Note: the PDK is modified. The flow below ran on ASAP7 with modified .lib files, in which the cells' delays, pin capacitances and power were randomly rescaled. The results are therefore not those of the original ASAP7. The other PDK files (.lef, .gds, wire RC) are unchanged.

<file path="config.mk">
export PLATFORM = asap7
export DESIGN_NAME = servo_sweep_ctrl_flat
export DESIGN_NICKNAME = d
export VERILOG_FILES = /design/src/rtl/pwm_pkg.sv /design/src/rtl/servo_sweep_ctrl_if.sv /design/src/rtl/pwm_tick_gen.sv /design/src/rtl/servo_sweep_ctrl.sv /design/src/flat_wrapper.sv
export SDC_FILE = /design/constraint.sdc
export NUM_CORES = 1
export LEC_CHECK = 0
export ABC_AREA = 1
export BUFFER_PORTS_ARGS = -buffer_cell BUFx2_ASAP7_75t_R
export CAP_MARGIN = 5
export CORE_UTILIZATION = 30
export CORNER = TC
export DETAILED_ROUTE_END_ITERATION = 16
export PLACE_DENSITY_LB_ADDON = 0.1
export RECOVER_POWER = 50
export SLEW_MARGIN = 10
export SYNTH_ARGS = -nofsm -noshare
export SYNTH_HDL_FRONTEND = slang
export SYNTH_HIERARCHICAL = 1
export SYNTH_MINIMUM_KEEP_SIZE = 0
export SYNTH_SLANG_ARGS = --single-unit
export TC_NLDM_LIB_FILES = /design/modified/asap7sc7p5t_AO_RVT_TT_nldm_211120.lib /design/modified/asap7sc7p5t_INVBUF_RVT_TT_nldm_220122.lib /design/modified/asap7sc7p5t_OA_RVT_TT_nldm_211120.lib /design/modified/asap7sc7p5t_SIMPLE_RVT_TT_nldm_211120.lib /design/modified/asap7sc7p5t_SEQ_RVT_TT_nldm_220123.lib
</file>
<file path="constraint.sdc">
# times in ps, capacitances in fF
create_clock -name clk -period 460 [get_ports clk]
set_input_delay 46 -clock clk [delete_from_list [all_inputs] [get_ports clk]]
set_output_delay 46 -clock clk [all_outputs]
set_load 3 [all_outputs]
</file>
<file path="src/rtl/pwm_pkg.sv">
// pwm_pkg: sweep FSM states and default PWM resolution shared by servo_pwm and servo_sweep_ctrl
package pwm_pkg;
    localparam int PWM_RES = 8;
    typedef enum logic [2:0] {IDLE, RISE, DWELL_HI, FALL, DWELL_LO} sweep_state_t;
endpackage

</file>
<file path="src/rtl/servo_sweep_ctrl_if.sv">
// servo_sweep_ctrl_if: sweep command/limit inputs and duty/status outputs of the sweep sequencer
interface servo_sweep_ctrl_if import pwm_pkg::*; #(parameter int R = PWM_RES);
    logic start;
    logic stop;
    logic [R:0] min_duty;
    logic [R:0] max_duty;
    logic [R-1:0] step;
    logic [7:0] n_cycles;
    logic [R:0] duty;
    logic active;
    logic done;
    logic err;
    modport master(output start, stop, min_duty, max_duty, step, n_cycles, input duty, active, done, err);
    modport slave(input start, stop, min_duty, max_duty, step, n_cycles, output duty, active, done, err);
endinterface

</file>
<file path="src/rtl/pwm_tick_gen.sv">
// pwm_tick_gen: prescaler pulsing tick every TICK_DIV clocks, held at zero while clr
module pwm_tick_gen #(
    parameter int TICK_DIV = 12500000
) (
    input  logic clk,
    input  logic rst,
    input  logic clr,
    output logic tick
);
    localparam int W = $clog2(TICK_DIV);
    logic [W-1:0] cnt_q, cnt_d;
    assign tick = cnt_q == W'(TICK_DIV - 1);
    always_comb cnt_d = (clr || tick) ? '0 : cnt_q + W'(1);
    always_ff @(posedge clk) begin
        if (rst) cnt_q <= '0;
        else cnt_q <= cnt_d;
    end
endmodule

</file>
<file path="src/rtl/servo_sweep_ctrl.sv">
// servo_sweep_ctrl: start/stop controlled duty sweep min->max->min with dwells, for pwm_enhanced.duty
module servo_sweep_ctrl import pwm_pkg::*; #(
    parameter int R           = PWM_RES,
    parameter int TICK_DIV    = 12500000,
    parameter int DWELL_TICKS = 4
) (
    input logic clk,
    input logic rst,
    servo_sweep_ctrl_if.slave bus
);
    localparam int DW = DWELL_TICKS > 1 ? $clog2(DWELL_TICKS) : 1;
    localparam logic [R+1:0] FULL = {2'b01, {R{1'b0}}};
    sweep_state_t state_q, state_d;
    logic [R:0] duty_q, duty_d, min_q, min_d, max_q, max_d;
    logic [R-1:0] step_q, step_d;
    logic [7:0] n_q, n_d, cyc_q, cyc_d, cyc_nx;
    logic [DW-1:0] dwell_q, dwell_d;
    logic done_q, done_d, err_q, err_d;
    logic tick, idle, bad, dwell_last;
    logic [R+1:0] sum, lo_lim;
    assign idle = state_q == IDLE;
    pwm_tick_gen #(.TICK_DIV(TICK_DIV)) u_tick (.clk(clk), .rst(rst), .clr(idle), .tick(tick));
    // comparisons carried in R+2 bits so max=2**R plus step cannot wrap
    assign sum        = {1'b0, duty_q} + {2'b00, step_q};
    assign lo_lim     = {1'b0, min_q} + {2'b00, step_q};
    assign bad        = (bus.min_duty > bus.max_duty) || ({1'b0, bus.max_duty} > FULL) || (bus.step == '0);
    assign dwell_last = dwell_q == DW'(DWELL_TICKS - 1);
    assign cyc_nx     = cyc_q + 8'd1;
    always_comb begin
        state_d = state_q;
        duty_d  = duty_q;
        min_d   = min_q;
        max_d   = max_q;
        step_d  = step_q;
        n_d     = n_q;
        cyc_d   = cyc_q;
        dwell_d = dwell_q;
        done_d  = 1'b0;
        err_d   = 1'b0;
        if (idle) begin
            if (bus.start && !bus.stop) begin
                if (bad) err_d = 1'b1;
                else begin
                    min_d   = bus.min_duty;
                    max_d   = bus.max_duty;
                    step_d  = bus.step;
                    n_d     = bus.n_cycles;
                    duty_d  = bus.min_duty;
                    cyc_d   = '0;
                    dwell_d = '0;
                    state_d = RISE;
                end
            end
        end else if (bus.stop) begin
            state_d = IDLE;
            duty_d  = min_q;
        end else if (tick) begin
            case (state_q)
                RISE: begin
                    duty_d  = sum >= {1'b0, max_q} ? max_q : sum[R:0];
                    state_d = sum >= {1'b0, max_q} ? DWELL_HI : RISE;
                end
                DWELL_HI: begin
                    dwell_d = dwell_last ? '0 : dwell_q + DW'(1);
                    state_d = dwell_last ? FALL : DWELL_HI;
                end
                FALL: begin
                    duty_d  = {1'b0, duty_q} <= lo_lim ? min_q : duty_q - {1'b0, step_q};
                    state_d = {1'b0, duty_q} <= lo_lim ? DWELL_LO : FALL;
                end
                DWELL_LO: begin
                    dwell_d = dwell_last ? '0 : dwell_q + DW'(1);
                    if (dwell_last) begin
                        cyc_d   = cyc_nx;
                        done_d  = (n_q != 0) && (cyc_nx == n_q);
                        state_d = done_d ? IDLE : RISE;
                    end
                end
                default: state_d = IDLE;
            endcase
        end
    end
    always_ff @(posedge clk) begin
        if (rst) begin
            state_q <= IDLE;
            duty_q  <= '0;
            min_q   <= '0;
            max_q   <= '0;
            step_q  <= '0;
            n_q     <= '0;
            cyc_q   <= '0;
            dwell_q <= '0;
            done_q  <= 1'b0;
            err_q   <= 1'b0;
        end else begin
            state_q <= state_d;
            duty_q  <= duty_d;
            min_q   <= min_d;
            max_q   <= max_d;
            step_q  <= step_d;
            n_q     <= n_d;
            cyc_q   <= cyc_d;
            dwell_q <= dwell_d;
            done_q  <= done_d;
            err_q   <= err_d;
        end
    end
    assign bus.duty   = duty_q;
    assign bus.active = !idle;
    assign bus.done   = done_q;
    assign bus.err    = err_q;
endmodule

</file>
<file path="src/flat_wrapper.sv">
// flat-port wrapper written by rule: the top's interface ports become plain ports
module servo_sweep_ctrl_flat import pwm_pkg::*;
#(
    parameter int R           = PWM_RES,
    parameter int TICK_DIV    = 12500000,
    parameter int DWELL_TICKS = 4
)
  (clk, rst, bus_start, bus_stop, bus_min_duty, bus_max_duty, bus_step, bus_n_cycles, bus_duty, bus_active, bus_done, bus_err);
  servo_sweep_ctrl_if #(.R(R)) bus_i ();
  input logic clk;
  input logic rst;
  input wire logic [$bits(bus_i.start)-1:0] bus_start;
  input wire logic [$bits(bus_i.stop)-1:0] bus_stop;
  input wire logic [$bits(bus_i.min_duty)-1:0] bus_min_duty;
  input wire logic [$bits(bus_i.max_duty)-1:0] bus_max_duty;
  input wire logic [$bits(bus_i.step)-1:0] bus_step;
  input wire logic [$bits(bus_i.n_cycles)-1:0] bus_n_cycles;
  output wire logic [$bits(bus_i.duty)-1:0] bus_duty;
  output wire logic [$bits(bus_i.active)-1:0] bus_active;
  output wire logic [$bits(bus_i.done)-1:0] bus_done;
  output wire logic [$bits(bus_i.err)-1:0] bus_err;
  assign bus_i.start = bus_start;
  assign bus_i.stop = bus_stop;
  assign bus_i.min_duty = bus_min_duty;
  assign bus_i.max_duty = bus_max_duty;
  assign bus_i.step = bus_step;
  assign bus_i.n_cycles = bus_n_cycles;
  assign bus_duty = bus_i.duty;
  assign bus_active = bus_i.active;
  assign bus_done = bus_i.done;
  assign bus_err = bus_i.err;
  servo_sweep_ctrl #(.R(R), .TICK_DIV(TICK_DIV), .DWELL_TICKS(DWELL_TICKS)) u_core (.clk(clk), .rst(rst), .bus(bus_i));
endmodule
</file>
<file path="asap7_excerpts/config.mk">
# From asap7/config.mk (excerpt)
# The design's config.mk overrides what is set with ?=.
export DONT_USE_CELLS          = *x1p*_ASAP7* *xp*_ASAP7*
export DONT_USE_CELLS          += SDF* ICG*
export PLACE_DENSITY ?= 0.60
export MIN_ROUTING_LAYER       ?= M2
export MIN_CLK_ROUTING_LAYER   ?= M4
export MAX_ROUTING_LAYER       ?= M7
</file>
<file path="asap7_excerpts/tech.lef">
# From asap7/lef/asap7_tech_1x_201209.lef (excerpt)
LAYER M1
  TYPE ROUTING ;
  DIRECTION VERTICAL ;
  PITCH 0.036 ;
  WIDTH 0.018 ;
END M1
LAYER M2
  TYPE ROUTING ;
  DIRECTION HORIZONTAL ;
  WIDTH 0.018 ;
  PITCH 0.045 0.036 ;
END M2
LAYER M3
  TYPE ROUTING ;
  DIRECTION VERTICAL ;
  PITCH 0.036 ;
  WIDTH 0.018 ;
END M3
LAYER M4
  TYPE ROUTING ;
  DIRECTION HORIZONTAL ;
  PITCH 0.048 ;
  WIDTH 0.024 ;
END M4
LAYER M5
  TYPE ROUTING ;
  DIRECTION VERTICAL ;
  PITCH 0.048 ;
  WIDTH 0.024 ;
END M5
LAYER M6
  TYPE ROUTING ;
  DIRECTION HORIZONTAL ;
  PITCH 0.064 ;
  WIDTH 0.032 ;
END M6
LAYER M7
  TYPE ROUTING ;
  DIRECTION VERTICAL ;
  PITCH 0.064 ;
  WIDTH 0.032 ;
  TYPE ROUTING ;
  DIRECTION VERTICAL ;
END M7
# From asap7/lef/asap7sc7p5t_28_R_1x_220121a.lef (excerpt)
SITE asap7sc7p5t
  CLASS CORE ;
  SIZE 0.054 BY 0.270 ;
END asap7sc7p5t
</file>
<file path="asap7_excerpts/setRC.tcl">
# From asap7/setRC.tcl (excerpt)
# Resistance in kohm and capacitance in fF, per um of wire. Final timing uses extracted values instead.
set_layer_rc -layer M2 -resistance 4.62311E-02 -capacitance 1.84542E-01
set_layer_rc -layer M3 -resistance 3.63251E-02 -capacitance 1.53955E-01
set_layer_rc -layer M4 -resistance 2.03083E-02 -capacitance 1.89434E-01
set_layer_rc -layer M5 -resistance 1.93005E-02 -capacitance 1.71593E-01
set_layer_rc -layer M6 -resistance 1.18619E-02 -capacitance 1.76146E-01
set_layer_rc -layer M7 -resistance 1.25311E-02 -capacitance 1.47030E-01
set_wire_rc -signal -resistance 3.23151E-02 -capacitance 1.73323E-01
set_wire_rc -clock -resistance 5.13971E-02 -capacitance 1.44549E-01
</file>
<file path="asap7_excerpts/modified/cells.lib">
/* modified .lib: these are not the original PDK's values */
/* Excerpt of the modified library that the flow read. Cells: for some kinds of gate, the type with
   the most total area after synthesis. It also covers part of the worst setup path after layout.
   Some of that path's arcs have their delay table, with only the index points near the path's slews
   and loads. Where several tables fit an arc's edges, the slowest sets its delay; tables that set
   no delay on this path are left out. Further tables are examples, with their first few index
   points only. All files have the units and conditions of the first. Other cells, attributes and
   tables are omitted. */
/* /design/modified/asap7sc7p5t_AO_RVT_TT_nldm_211120.lib (modified) */
library (asap7sc7p5t_AO_RVT_TT_nldm_211120) {
  delay_model : table_lookup;
  capacitive_load_unit (1,ff);
  leakage_power_unit : "1pW";
  time_unit : "1ps";
  voltage_unit : "1V";
  nom_voltage : 0.7;
  lu_table_template (delay_template_7x7_x1) {
    variable_1 : input_net_transition;
    variable_2 : total_output_net_capacitance;
  }
  power_lut_template (power_template_7x7_x1) {
    variable_1 : input_transition_time;
    variable_2 : total_output_net_capacitance;
  }
  cell (AOI211x1_ASAP7_75t_R) {
    area : 0.17496;
    pin (Y) {
      direction : output;
      function : "(!A1 * !B * !C) + (!A2 * !B * !C)";
      timing () {
        related_pin : "A2";
        timing_sense : negative_unate;
        timing_type : combinational;
        cell_fall (delay_template_7x7_x1) {
          index_1 ("40, 80, 160");
          index_2 ("2.88, 5.76");
          values ( \
            "23.6695, 33.8011", \
            "30.9451, 42.0795", \
            "41.2339, 55.904" \
          );
        }
      }
    }
    pin (A1) {
      direction : input;
      capacitance : 1.06776;
    }
    pin (A2) {
      direction : input;
      capacitance : 1.17658;
    }
    pin (B) {
      direction : input;
      capacitance : 1.14487;
    }
    pin (C) {
      direction : input;
      capacitance : 1.25345;
    }
  }
  cell (AOI21x1_ASAP7_75t_R) {
    area : 0.11664;
    leakage_power () {
      value : 203.134;
    }
    pin (Y) {
      direction : output;
      function : "(!A1 * !B) + (!A2 * !B)";
      timing () {
        related_pin : "B";
        timing_sense : negative_unate;
        timing_type : combinational;
        when : "(A1 * !A2)";
        cell_fall (delay_template_7x7_x1) {
          index_1 ("10, 20");
          index_2 ("2.88, 5.76");
          values ( \
            "8.50303, 12.8859", \
            "10.5627, 14.9534" \
          );
        }
      }
      internal_power () {
        related_pin : "B";
        when : "(!A1 * !A2)";
        rise_power (power_template_7x7_x1) {
          index_1 ("5, 10");
          index_2 ("0.36, 0.72, 1.44");
          values ( \
            "0.405851, 0.412166, 0.419872", \
            "0.396659, 0.404514, 0.411619" \
          );
        }
      }
    }
    pin (A1) {
      direction : input;
      capacitance : 1.44628;
    }
    pin (A2) {
      direction : input;
      capacitance : 1.25228;
    }
    pin (B) {
      direction : input;
      capacitance : 1.47468;
    }
  }
}
/* /design/modified/asap7sc7p5t_INVBUF_RVT_TT_nldm_220122.lib (modified) */
library (asap7sc7p5t_INVBUF_RVT_TT_nldm_211120) {
  lu_table_template (delay_template_7x7_x1) {
    variable_1 : input_net_transition;
    variable_2 : total_output_net_capacitance;
  }
  cell (BUFx2_ASAP7_75t_R) {
    area : 0.0729;
    leakage_power () {
      value : 230.56;
    }
    pin (Y) {
      direction : output;
      function : "A";
      timing () {
        related_pin : "A";
        timing_sense : positive_unate;
        timing_type : combinational;
        cell_rise (delay_template_7x7_x1) {
          index_1 ("5, 10, 20");
          index_2 ("1.44, 2.88");
          values ( \
            "18.6816, 22.3392", \
            "20.6426, 24.2234", \
            "24.2064, 27.8114" \
          );
        }
      }
    }
    pin (A) {
      direction : input;
      capacitance : 0.523593;
    }
  }
  cell (INVx1_ASAP7_75t_R) {
    area : 0.04374;
    leakage_power () {
      value : 86.97;
    }
    pin (Y) {
      direction : output;
      function : "!A";
      timing () {
        related_pin : "A";
        timing_sense : negative_unate;
        timing_type : combinational;
        cell_fall (delay_template_7x7_x1) {
          index_1 ("10, 20, 40");
          index_2 ("0.72, 1.44, 2.88, 5.76");
          values ( \
            "5.09059, 6.70534, 9.79229, 15.9385", \
            "6.67003, 8.82704, 12.1451, 18.28", \
            "8.75754, 11.7629, 16.2249, 23.1323" \
          );
        }
      }
    }
    pin (A) {
      direction : input;
      capacitance : 0.8617;
    }
  }
}
/* /design/modified/asap7sc7p5t_OA_RVT_TT_nldm_211120.lib (modified) */
library (asap7sc7p5t_OA_RVT_TT_nldm_211120) {
  lu_table_template (delay_template_7x7_x1) {
    variable_1 : input_net_transition;
    variable_2 : total_output_net_capacitance;
  }
  cell (OA21x2_ASAP7_75t_R) {
    area : 0.10206;
    leakage_power () {
      value : 360.979;
    }
    pin (Y) {
      direction : output;
      function : "(A1 * B) + (A2 * B)";
    }
    pin (A1) {
      direction : input;
      capacitance : 0.671168;
    }
    pin (A2) {
      direction : input;
      capacitance : 0.707718;
    }
    pin (B) {
      direction : input;
      capacitance : 0.692911;
    }
  }
  cell (OAI21x1_ASAP7_75t_R) {
    area : 0.11664;
    pin (Y) {
      direction : output;
      function : "(!A1 * !A2) + (!B)";
      timing () {
        related_pin : "A2";
        timing_sense : negative_unate;
        timing_type : combinational;
        cell_rise (delay_template_7x7_x1) {
          index_1 ("10, 20, 40");
          index_2 ("5.76, 11.52, 23.04, 46.08");
          values ( \
            "32.9359, 56.3387, 103.058, 196.547", \
            "35.7527, 59.1198, 106, 199.479", \
            "41.3645, 64.9251, 111.723, 204.81" \
          );
        }
      }
    }
    pin (A1) {
      direction : input;
      capacitance : 1.346;
    }
    pin (A2) {
      direction : input;
      capacitance : 1.15252;
    }
    pin (B) {
      direction : input;
      capacitance : 1.51333;
    }
  }
}
/* /design/modified/asap7sc7p5t_SIMPLE_RVT_TT_nldm_211120.lib (modified) */
library (asap7sc7p5t_SIMPLE_RVT_TT_nldm_211120) {
  lu_table_template (delay_template_7x7_x1) {
    variable_1 : input_net_transition;
    variable_2 : total_output_net_capacitance;
  }
  power_lut_template (power_template_7x7_x1) {
    variable_1 : input_transition_time;
    variable_2 : total_output_net_capacitance;
  }
  cell (AND2x2_ASAP7_75t_R) {
    area : 0.08748;
    leakage_power () {
      value : 265.121;
    }
    pin (Y) {
      direction : output;
      function : "(A * B)";
      timing () {
        related_pin : "A";
        timing_sense : positive_unate;
        timing_type : combinational;
        cell_rise (delay_template_7x7_x1) {
          index_1 ("5, 10");
          index_2 ("1.44, 2.88, 5.76");
          values ( \
            "13.7351, 16.2679, 20.6683", \
            "14.5913, 17.1164, 21.5337" \
          );
        }
      }
    }
    pin (A) {
      direction : input;
      capacitance : 0.720156;
    }
    pin (B) {
      direction : input;
      capacitance : 0.78422;
    }
  }
  cell (FAx1_ASAP7_75t_R) {
    area : 0.20412;
    leakage_power () {
      value : 547.448;
    }
    pin (CON) {
      direction : output;
      function : "(!A * !B) + (!A * !CI) + (!B * !CI)";
      timing () {
        related_pin : "CI";
        timing_sense : negative_unate;
        timing_type : combinational;
        when : "(!A * B)";
        cell_rise (delay_template_7x7_x1) {
          index_1 ("10, 20, 40");
          index_2 ("2.88, 5.76");
          values ( \
            "23.8772, 38.492", \
            "25.8545, 40.4435", \
            "30.0827, 44.5795" \
          );
        }
      }
    }
    pin (SN) {
      direction : output;
      function : "(A * B * !CI) + (A * !B * CI) + (!A * B * CI) + (!A * !B * !CI)";
    }
    pin (A) {
      direction : input;
      capacitance : 2.5212;
    }
    pin (B) {
      direction : input;
      capacitance : 2.75546;
    }
    pin (CI) {
      direction : input;
      capacitance : 2.06235;
    }
  }
  cell (NAND2x1_ASAP7_75t_R) {
    area : 0.08748;
    leakage_power () {
      value : 147.802;
    }
    pin (Y) {
      direction : output;
      function : "(!A) + (!B)";
      timing () {
        related_pin : "A";
        timing_sense : negative_unate;
        timing_type : combinational;
        cell_rise (delay_template_7x7_x1) {
          index_1 ("5, 10");
          index_2 ("0.72, 1.44, 2.88");
          values ( \
            "7.78283, 10.006, 14.3421", \
            "9.06937, 11.3655, 15.6871" \
          );
        }
      }
    }
    pin (A) {
      direction : input;
      capacitance : 1.28724;
    }
    pin (B) {
      direction : input;
      capacitance : 1.28743;
    }
  }
  cell (NOR2x1_ASAP7_75t_R) {
    area : 0.08748;
    leakage_power () {
      value : 138.686;
    }
    pin (Y) {
      direction : output;
      function : "(!A * !B)";
      timing () {
        related_pin : "B";
        timing_sense : negative_unate;
        timing_type : combinational;
        cell_rise (delay_template_7x7_x1) {
          index_1 ("10, 20, 40");
          index_2 ("1.44, 2.88");
          values ( \
            "8.4014, 12.1258", \
            "10.4446, 14.2712", \
            "13.4732, 18.388" \
          );
        }
      }
      internal_power () {
        related_pin : "B";
        rise_power (power_template_7x7_x1) {
          index_1 ("5, 10");
          index_2 ("0.72, 1.44");
          values ( \
            "0.273697, 0.279061", \
            "0.26502, 0.273274" \
          );
        }
      }
    }
    pin (A) {
      direction : input;
      capacitance : 1.01137;
    }
    pin (B) {
      direction : input;
      capacitance : 1.02735;
    }
  }
  cell (OR3x1_ASAP7_75t_R) {
    area : 0.08748;
    leakage_power () {
      value : 165.961;
    }
    pin (Y) {
      direction : output;
      function : "(A) + (B) + (C)";
      timing () {
        related_pin : "A";
        timing_sense : positive_unate;
        timing_type : combinational;
        cell_rise (delay_template_7x7_x1) {
          index_1 ("5, 10");
          index_2 ("0.72, 1.44");
          values ( \
            "14.236, 17.5105", \
            "16.029, 19.2973" \
          );
        }
      }
    }
    pin (A) {
      direction : input;
      capacitance : 0.579679;
    }
    pin (B) {
      direction : input;
      capacitance : 0.542001;
    }
    pin (C) {
      direction : input;
      capacitance : 0.542281;
    }
  }
  cell (XOR2x2_ASAP7_75t_R) {
    area : 0.16038;
    leakage_power () {
      value : 636.525;
    }
    pin (Y) {
      direction : output;
      function : "(A * !B) + (!A * B)";
      timing () {
        related_pin : "A";
        timing_sense : positive_unate;
        timing_type : combinational;
        when : "!B";
        cell_rise (delay_template_7x7_x1) {
          index_1 ("5, 10");
          index_2 ("1.44, 2.88, 5.76");
          values ( \
            "22.1734, 25.9339, 32.3788", \
            "23.3346, 27.0925, 33.5373" \
          );
        }
      }
    }
    pin (A) {
      direction : input;
      capacitance : 1.14184;
    }
    pin (B) {
      direction : input;
      capacitance : 1.20532;
    }
  }
}
/* /design/modified/asap7sc7p5t_SEQ_RVT_TT_nldm_220123.lib (modified) */
library (asap7sc7p5t_SEQ_RVT_TT_nldm_220123) {
  lu_table_template (delay_template_7x7) {
    variable_1 : input_net_transition;
    variable_2 : total_output_net_capacitance;
  }
  power_lut_template (passive_power_template_7x1) {
    variable_1 : input_transition_time;
  }
  cell (DFFHQNx1_ASAP7_75t_R) {
    area : 0.2916;
    leakage_power () {
      value : 388.256;
    }
    pin (QN) {
      direction : output;
      function : "IQN";
      timing () {
        related_pin : "CLK";
        timing_sense : non_unate;
        timing_type : rising_edge;
        cell_fall (delay_template_7x7) {
          index_1 ("20, 40");
          index_2 ("5.76, 11.52");
          values ( \
            "72.5649, 92.1669", \
            "77.9133, 97.5298" \
          );
        }
      }
    }
    pin (CLK) {
      direction : input;
      capacitance : 0.574431;
      internal_power () {
        when : "(!D * !QN)";
        fall_power (passive_power_template_7x1) {
          index_1 ("5, 10");
          values ( \
            "0.751726, 0.747231" \
          );
        }
      }
    }
    pin (D) {
      direction : input;
      capacitance : 0.676175;
    }
    ff (IQN,IQNN) {
      clocked_on : "CLK";
      next_state : "!D";
    }
  }
}
</file>
Results with the modified .lib:
== Word level (Yosys, flattened, before mapping) ==
Index checks and enable logic that the tools add are counted.
Cells by class
  add/subtract/negate cells: 6
  magnitude comparators: 4
  equal/unequal tests: 11
  muxes and demuxes: 34
  bitwise logic cells: 6
  reductions and logical operators: 25
Operators by type and width (number)
  $mux W9: 7
  $mux W8: 7
  $add A24 B1 Y24 const B: 1
  $eq A24 B24 Y1 const B: 1
  $mux W3: 7
  $add A9 B8 Y10: 2
  $pmux W9 S2: 1
  $mux W2: 8
  $pmux W3 S4: 1
  $ge A10 B9 Y1: 1
  $le A9 B10 Y1: 1
  $gt A9 B9 Y1: 1
  $gt A9 B9 Y1 const B: 1
  $sub A9 B8 Y9: 1
  $add A8 B1 Y8 const B: 1
  $eq A8 B8 Y1: 1
  $logic_not A8 Y1: 1
  $reduce_and A4 Y1: 2
  $reduce_bool A2 Y1: 4
  $reduce_bool A8 Y1: 1
  $eq A3 B2 Y1 const B: 2
  $not A1 Y1: 6
  $reduce_and A6 Y1: 1
  $reduce_or A6 Y1: 1
  other kinds (18): 26
Storage, ports and cells
  register bits: 82
  input port bits: 38
  output and inout port bits: 12
  logic and storage cells: 97

== Depth between registers and ports, before layout ==
  word-level depth: 9
  mapped depth: 21

== By module ==
Netlist, hierarchy kept.
By module, submodules not included
  servo_sweep_ctrl: times used 1, cells each 744, area each 83.208 um^2
  pwm_tick_gen: times used 1, cells each 177, area each 23.532 um^2

== Least setup slack after synthesis ==
Ideal clock, no wire load.
  path type: register to register
  start: register u_core.duty_q[1] (netlist: u_core/bus.duty[1])
  end: register u_core.duty_q[1] (netlist: u_core/bus.duty[1])
  setup time: 19.7 ps
  arrival: 373.3 ps
  setup slack: 66.9 ps
  stages on the path, launching flop included: 18
  buffers on the path: 1
  cell sequence: DFFHQNx1 BUFx2 INVx1 FAx1 OA21x2 AOI21x1 MAJx2 AO21x1 AOI21x1 NOR2x1 INVx1 NAND2x1 NAND2x1 NAND2x1 NAND2x1 AO21x1 AO21x1 AOI21x1
Between the ends
  word-level cells in the longest chain between the ends: 7
  elaborated cells between the ends (all ways): 10
  classes of those cells: add/sub: 2; order compare: 2; mux: 6
Ends and longest elaborated chain
  start, declared: RTL line servo_sweep_ctrl.sv:14  | logic [R:0] duty_q, duty_d, min_q, min_d, max_q, max_d;
  start signal, assigned: RTL line servo_sweep_ctrl.sv:97  | duty_q <= duty_d;
  $add A9 B8 Y10: RTL line servo_sweep_ctrl.sv:24  | assign sum = {1'b0, duty_q} + {2'b00, step_q};
  $ge A10 B9 Y1: RTL line servo_sweep_ctrl.sv:60  | duty_d = sum >= {1'b0, max_q} ? max_q : sum[R:0];
  $mux W9: RTL line servo_sweep_ctrl.sv:60
  $pmux W9 S2 (*): RTL line servo_sweep_ctrl.sv:58  | case (state_q)
  $mux W9 (*): RTL line servo_sweep_ctrl.sv:57  | end else if (tick) begin
  $mux W9 (*): RTL line servo_sweep_ctrl.sv:54  | end else if (bus.stop) begin
  $mux W9 (*): RTL line servo_sweep_ctrl.sv:40  | if (idle) begin
Mark *: on every way between the ends. The rest lies on a longest branch, timed or not. The select of a mux whose other input is x is not followed.
A chain may end at the register's enable or synchronous reset.

== Worst setup path after layout ==
  start: register u_core.step_q[0]
  end: register u_core.duty_q[1] (netlist: u_core/bus.duty[1])
Between the ends
  word-level cells in the longest chain between the ends: 7
  elaborated cells between the ends (all ways): 11
  classes of those cells: add/sub: 3; order compare: 2; mux: 6
Ends and longest elaborated chain
  start, declared: RTL line servo_sweep_ctrl.sv:15  | logic [R-1:0] step_q, step_d;
  start signal, assigned: RTL line servo_sweep_ctrl.sv:100  | step_q <= step_d;
  $add A9 B8 Y10 (on tied branches): RTL line servo_sweep_ctrl.sv:25, servo_sweep_ctrl.sv:24
  $le A9 B10 Y1 / $ge A10 B9 Y1 (equally long branches): RTL line servo_sweep_ctrl.sv:68, servo_sweep_ctrl.sv:60
  $mux W9 (on tied branches): RTL line servo_sweep_ctrl.sv:68, servo_sweep_ctrl.sv:60
  $pmux W9 S2 (*): RTL line servo_sweep_ctrl.sv:58
  $mux W9 (*): RTL line servo_sweep_ctrl.sv:57
  $mux W9 (*): RTL line servo_sweep_ctrl.sv:54
  $mux W9 (*): RTL line servo_sweep_ctrl.sv:40
Marks and branches as above.

== The excerpt's cells in the synthesized netlist ==
Cells by type
  DFFHQNx1: number 82, area 23.911 um^2
  NOR2x1: number 158, area 13.822 um^2
  AOI21x1: number 74, area 8.631 um^2
  INVx1: number 144, area 6.299 um^2
  NAND2x1: number 64, area 5.599 um^2
  OA21x2: number 54, area 5.511 um^2
  AOI211x1: number 19, area 3.324 um^2
  AND2x2: number 37, area 3.237 um^2
  XOR2x2: number 16, area 2.566 um^2
  BUFx2: number 27, area 1.968 um^2
  FAx1: number 8, area 1.633 um^2
  OAI21x1: number 8, area 0.933 um^2
  OR3x1: number 3, area 0.262 um^2
  other types (28): number 227, area 29.043 um^2
  total: number 921, area 106.740 um^2

== Slew, load and delay along the final worst setup path ==
With extracted wires. A load is pins plus wire; the timer also models wire resistance, so a delay can differ from the table's value at that load.
Start of the path
  path type: register to register
  launch clock arrival: 75.2 ps
Arc by arc
  DFFHQNx1: timing arc CLK to QN, edges rise to fall, wire delay to the input 0.0 ps, input slew 35.9 ps, output load 7.31 fF, cell delay 81.9 ps, output arrival 157.1 ps
  NOR2x1: timing arc A to Y, edges fall to rise, wire delay to the input 0.4 ps, input slew 62.1 ps, output load 2.21 fF, cell delay 18.2 ps, output arrival 175.6 ps
  INVx1: timing arc A to Y, edges rise to fall, wire delay to the input 0.2 ps, input slew 22.0 ps, output load 3.86 fF, cell delay 14.5 ps, output arrival 190.4 ps
  FAx1: timing arc CI to CON, edges fall to rise, wire delay to the input 0.3 ps, input slew 20.5 ps, output load 4.22 fF, cell delay 32.6 ps, output arrival 223.3 ps
  AOI211x1: timing arc A2 to Y, edges rise to fall, wire delay to the input 0.4 ps, input slew 61.3 ps, output load 3.54 fF, cell delay 29.9 ps, output arrival 253.6 ps
  NOR2x2: timing arc B to Y, edges fall to rise, wire delay to the input 0.2 ps, input slew 38.3 ps, output load 8.21 fF, cell delay 20.8 ps, output arrival 274.5 ps
  NOR2x1: timing arc B to Y, edges rise to fall, wire delay to the input 0.3 ps, input slew 30.7 ps, output load 1.12 fF, cell delay 10.3 ps, output arrival 285.2 ps
  NOR2x1: timing arc B to Y, edges fall to rise, wire delay to the input 0.1 ps, input slew 10.4 ps, output load 2.40 fF, cell delay 10.9 ps, output arrival 296.2 ps
  NOR2x1: timing arc B to Y, edges rise to fall, wire delay to the input 0.2 ps, input slew 17.0 ps, output load 1.56 fF, cell delay 9.4 ps, output arrival 305.8 ps
  AOI21x1: timing arc B to Y, edges fall to rise, wire delay to the input 0.1 ps, input slew 14.6 ps, output load 1.71 fF, cell delay 10.5 ps, output arrival 316.3 ps
  INVx1: timing arc A to Y, edges rise to fall, wire delay to the input 0.1 ps, input slew 14.3 ps, output load 1.37 fF, cell delay 7.4 ps, output arrival 323.8 ps
  NOR3x1: timing arc B to Y, edges fall to rise, wire delay to the input 0.1 ps, input slew 8.5 ps, output load 2.62 fF, cell delay 13.1 ps, output arrival 337.0 ps
  INVx1: timing arc A to Y, edges rise to fall, wire delay to the input 0.1 ps, input slew 20.1 ps, output load 1.36 fF, cell delay 8.5 ps, output arrival 345.7 ps
  NOR3x1: timing arc B to Y, edges fall to rise, wire delay to the input 0.1 ps, input slew 9.4 ps, output load 1.54 fF, cell delay 10.5 ps, output arrival 356.2 ps
  AOI21x1: timing arc B to Y, edges rise to fall, wire delay to the input 0.1 ps, input slew 14.2 ps, output load 3.64 fF, cell delay 10.1 ps, output arrival 366.4 ps
  OAI21x1: timing arc A2 to Y, edges fall to rise, wire delay to the input 1.1 ps, input slew 18.3 ps, output load 12.98 fF, cell delay 63.8 ps, output arrival 431.2 ps
  AOI21x1: timing arc A2 to Y, edges rise to fall, wire delay to the input 2.2 ps, input slew 129.4 ps, output load 0.77 fF, cell delay 12.8 ps, output arrival 446.2 ps
  AO21x1: timing arc A2 to Y, edges fall to fall, wire delay to the input 0.0 ps, input slew 15.8 ps, output load 1.33 fF, cell delay 15.0 ps, output arrival 461.2 ps
  AOI21x1: timing arc A2 to Y, edges fall to rise, wire delay to the input 0.1 ps, input slew 8.5 ps, output load 0.84 fF, cell delay 7.1 ps, output arrival 468.4 ps
End of the path
  arrival: 468.5 ps
  required time: 521.2 ps
  setup slack: 52.7 ps

Results with the modified .lib:
==> flow_summary.toml <==
[sta]
finalSetupViolations = 0
report.final.hold_viol_count = 0
worst_slew_margin_rel_pct = 34.49
finalCritPeriodShare_pct = 88.55
finalWorstPathRequiredPeriod_ps = 407.3
max_freq_mhz = 2455
worst_pin_slew_ps = 209.6
total_negative_setup_slacks_ps = 0
final.hold.worst_slack_ps = 4.094
timing.clock.skew_ps = 7.181
grt_setup_unrepaired = "false"
maxSlewViolCount = 0

[clocking]
max-clock-path-buffers = 2
postCtsSetupRepairBufs = 0
cts_tree = "done"
cts.root.buffer_cell = "BUFx4"
htree_levels = 3
worst_skew_pair.late_latency_ps = 77
cts.sink_count = 82
num_cts_buffers = 9
worst_setup_hold_path_clk_slew_ps = 36

[synth]
synth_sequential_area_ratio_pct = 22.40
post_synth_most_frequent_cells = "158 x NOR2x1, 144 x INVx1, 82 x DFFHQNx1"
synth_largest_type_area_fraction_pct = 22.40
postSynthCellCount = 921
netlist_area_sq_um = 106.7
syn_avg_cell_area_sq_um = 0.1159
synthesis_stage_register_bit_count = 82
yosysMostFrequentCell = "NOR2x1"
synthesis.nets = 967
yosys_warnings = 34
async_flop_share_pct = 0
yosysTopAreaCell = "DFFHQNx1"
synth_top_cells_by_area = "DFFHQNx1 22%, NOR2x1 13%, AOI21x1 8.1%"
synth.lib_cells_used.distinct = 41
dominantRegCellSynth = "DFFHQNx1"

[floorplanning]
design.die.area_sq_um = 435.2
core.rowCount = 69
vertical_extent_of_the_die_microns = 20.86
fp.coreArea_sq_um = 350.1
start_util_pct = 30.49
floorplan.io_pins = 50
die-width_microns = 20.86

[layout]
layout-drive-gt1-share_pct = 28.48
final_nets = 1024
flow.area_growth_from_synthesis_pct = 7.581
postLayoutCoreUtil_pct = 32.80
diodes = 0

[power_and_ir_drop]
vdd_ir_drop_max_uv = 1766
total_leakage_power_nw = 175.5
powerDensity_nw_per_um2 = 5990

[global_routing]
globalRouteOverflowTotal = 0
number_of_global_route_vias_before_repair = 7105
grt_pass1_wl_mm = 3.844
pin_count_of_the_biggest_net_entering_global_routing = 34
track_usage_pct = 7.117

[placement]
routability_congestion_estimate_from_global_placement = 0.5692
place.detailed.hpwl_mm = 1.961
numPortBuffers = 49

[setup_path]
cp_data_required_time_ps = 521
worstSetupStartpointType = "flip-flop"
critical_path_class = "reg2reg"
cp.arrival_ps = 469
critPathCaptureType = "flip-flop"
critPathMaxFanout = 9

[drt]
route.detailed.wl_per_inst_microns = 2.222
route.detailed.vias_per_inst = 6.557
ant_nets = 0
drt_drc_violations_left = 0
first_iter_violations = 69
detailedRoute.firstPassIterationCount = 4
vias = 7350
total_routed_length_mm = 2.491

[flow_run]
max_cap_violations = 0

[status]
run_status = "completed"

[min_path]
worstHoldPathType = "in2reg"
[area by class of cell]
| cell class | instances | area [sq um] |
|---|---|---|
| multi-input cells | 647 | 71.95 |
| inverters | 149 | 6.634 |
| repair buffers | 89 | 6.576 |
| fillers | 1796 | 235.3 |
| clock inverters | 5 | 0.4082 |
| flip-flops and latches | 82 | 23.91 |
| clock buffers | 11 | 1.327 |
| well taps | 138 | 4.024 |
[path summary, 6_finish.rpt]
path                     from                  to  slack (ps)  cells past startpoint
max          u_core/step_q[0]  u_core/bus.duty[1]          53                     18
min reg2reg   u_core/cyc_q[2]     u_core/cyc_q[2]          50                      1
max reg2reg  u_core/step_q[0]  u_core/bus.duty[1]          53                     18
min                 bus_start      u_core/bus.err           4                      4
[through the flow]
stage,setup slack [ps],power [mW],instances,instance area [sq um]
after CTS,52.34,0.6936,1118,114.7
after floorplan,66.94,0.5050,921,106.7
after global routing,30.25,0.7088,1121,114.8
after global placement,57.05,0.5342,1073,110.9
final,52.69,0.6878,1121,114.8
after detailed placement,57.11,0.5331,1073,110.9
[timing repair]
| item | in CTS | in global routing |
|---|---|---|
| hold buffers | 29 | 3 |
| gates resized for setup | 0 | 0 |
| hold endpoints to repair | 32 | 3 |
[cell families (layout without fill, tap and decap cells)]
kind of cell               count (synthesis)  in the layout  share of synthesized area [%]
AOI/OAI and AO/OA                        242            242                          25.78
xor gates and xnor gates                  27             27                          4.057
adders and majority gates                 18             18                          2.759
buffers and inverters                    192            254                          10.14
DFF                                       82             82                          22.40
and+or+nand+nor                          360            360                          34.87
[cell usage in the layout (no fill, tap or decap), types with 19 or more instances in the layout]
cell type    n
AOI211x1    19
AO21x1      63
OA21x2      54
INVx1      144
NOR2x1     158
NAND2x1     65
AOI21x1     74
NOR3x1      32
BUFx2       83
AND2x2      37
AND3x1      19
DFFHQNx1    82
[worst max-delay path, stage by stage (launching register included)]
cell,delay (ps)
DFFHQNx1,82
NOR2x1,18
INVx1,14
FAx1,33
AOI211x1,30
NOR2x2,21
NOR2x1,10
NOR2x1,11
NOR2x1,9
AOI21x1,10
INVx1,7
NOR3x1,13
INVx1,9
NOR3x1,10
AOI21x1,10
OAI21x1,64
AOI21x1,13
AO21x1,15
AOI21x1,7
[registers in the layout (all words and copies together) (netlist names)]
signal / cells
u_core/cyc_q: 8
u_core/bus.done: 1
u_core/u_tick/cnt_q: 24
u_core/step_q: 8
u_core/bus.duty: 9
u_core/dwell_q: 2
u_core/min_q: 9
u_core/max_q: 9
u_core/n_q: 8
u_core/state_q: 3
u_core/bus.err: 1
[metal layers]
layer  track usage, %  routed length (microns)  vias to the layer above
M5              1.140                       36                        0
M4              1.730                       96                       44
M3              14.14                     1192                      187
M6                  0                        0                        0
M2              17.45                     1166                     4063
M1                  -                        -                     3056
M7                  0                        0                        -
[report_power, final]
group	internal, mW	leakage, nW	total [mW]	switching (mW)
Combinational	0.102	141	0.225	0.123
Clock	0.0662	3.64	0.163	0.0970
Sequential	0.288	30.5	0.300	0.0118
Power figures use the tool's default switching activity.
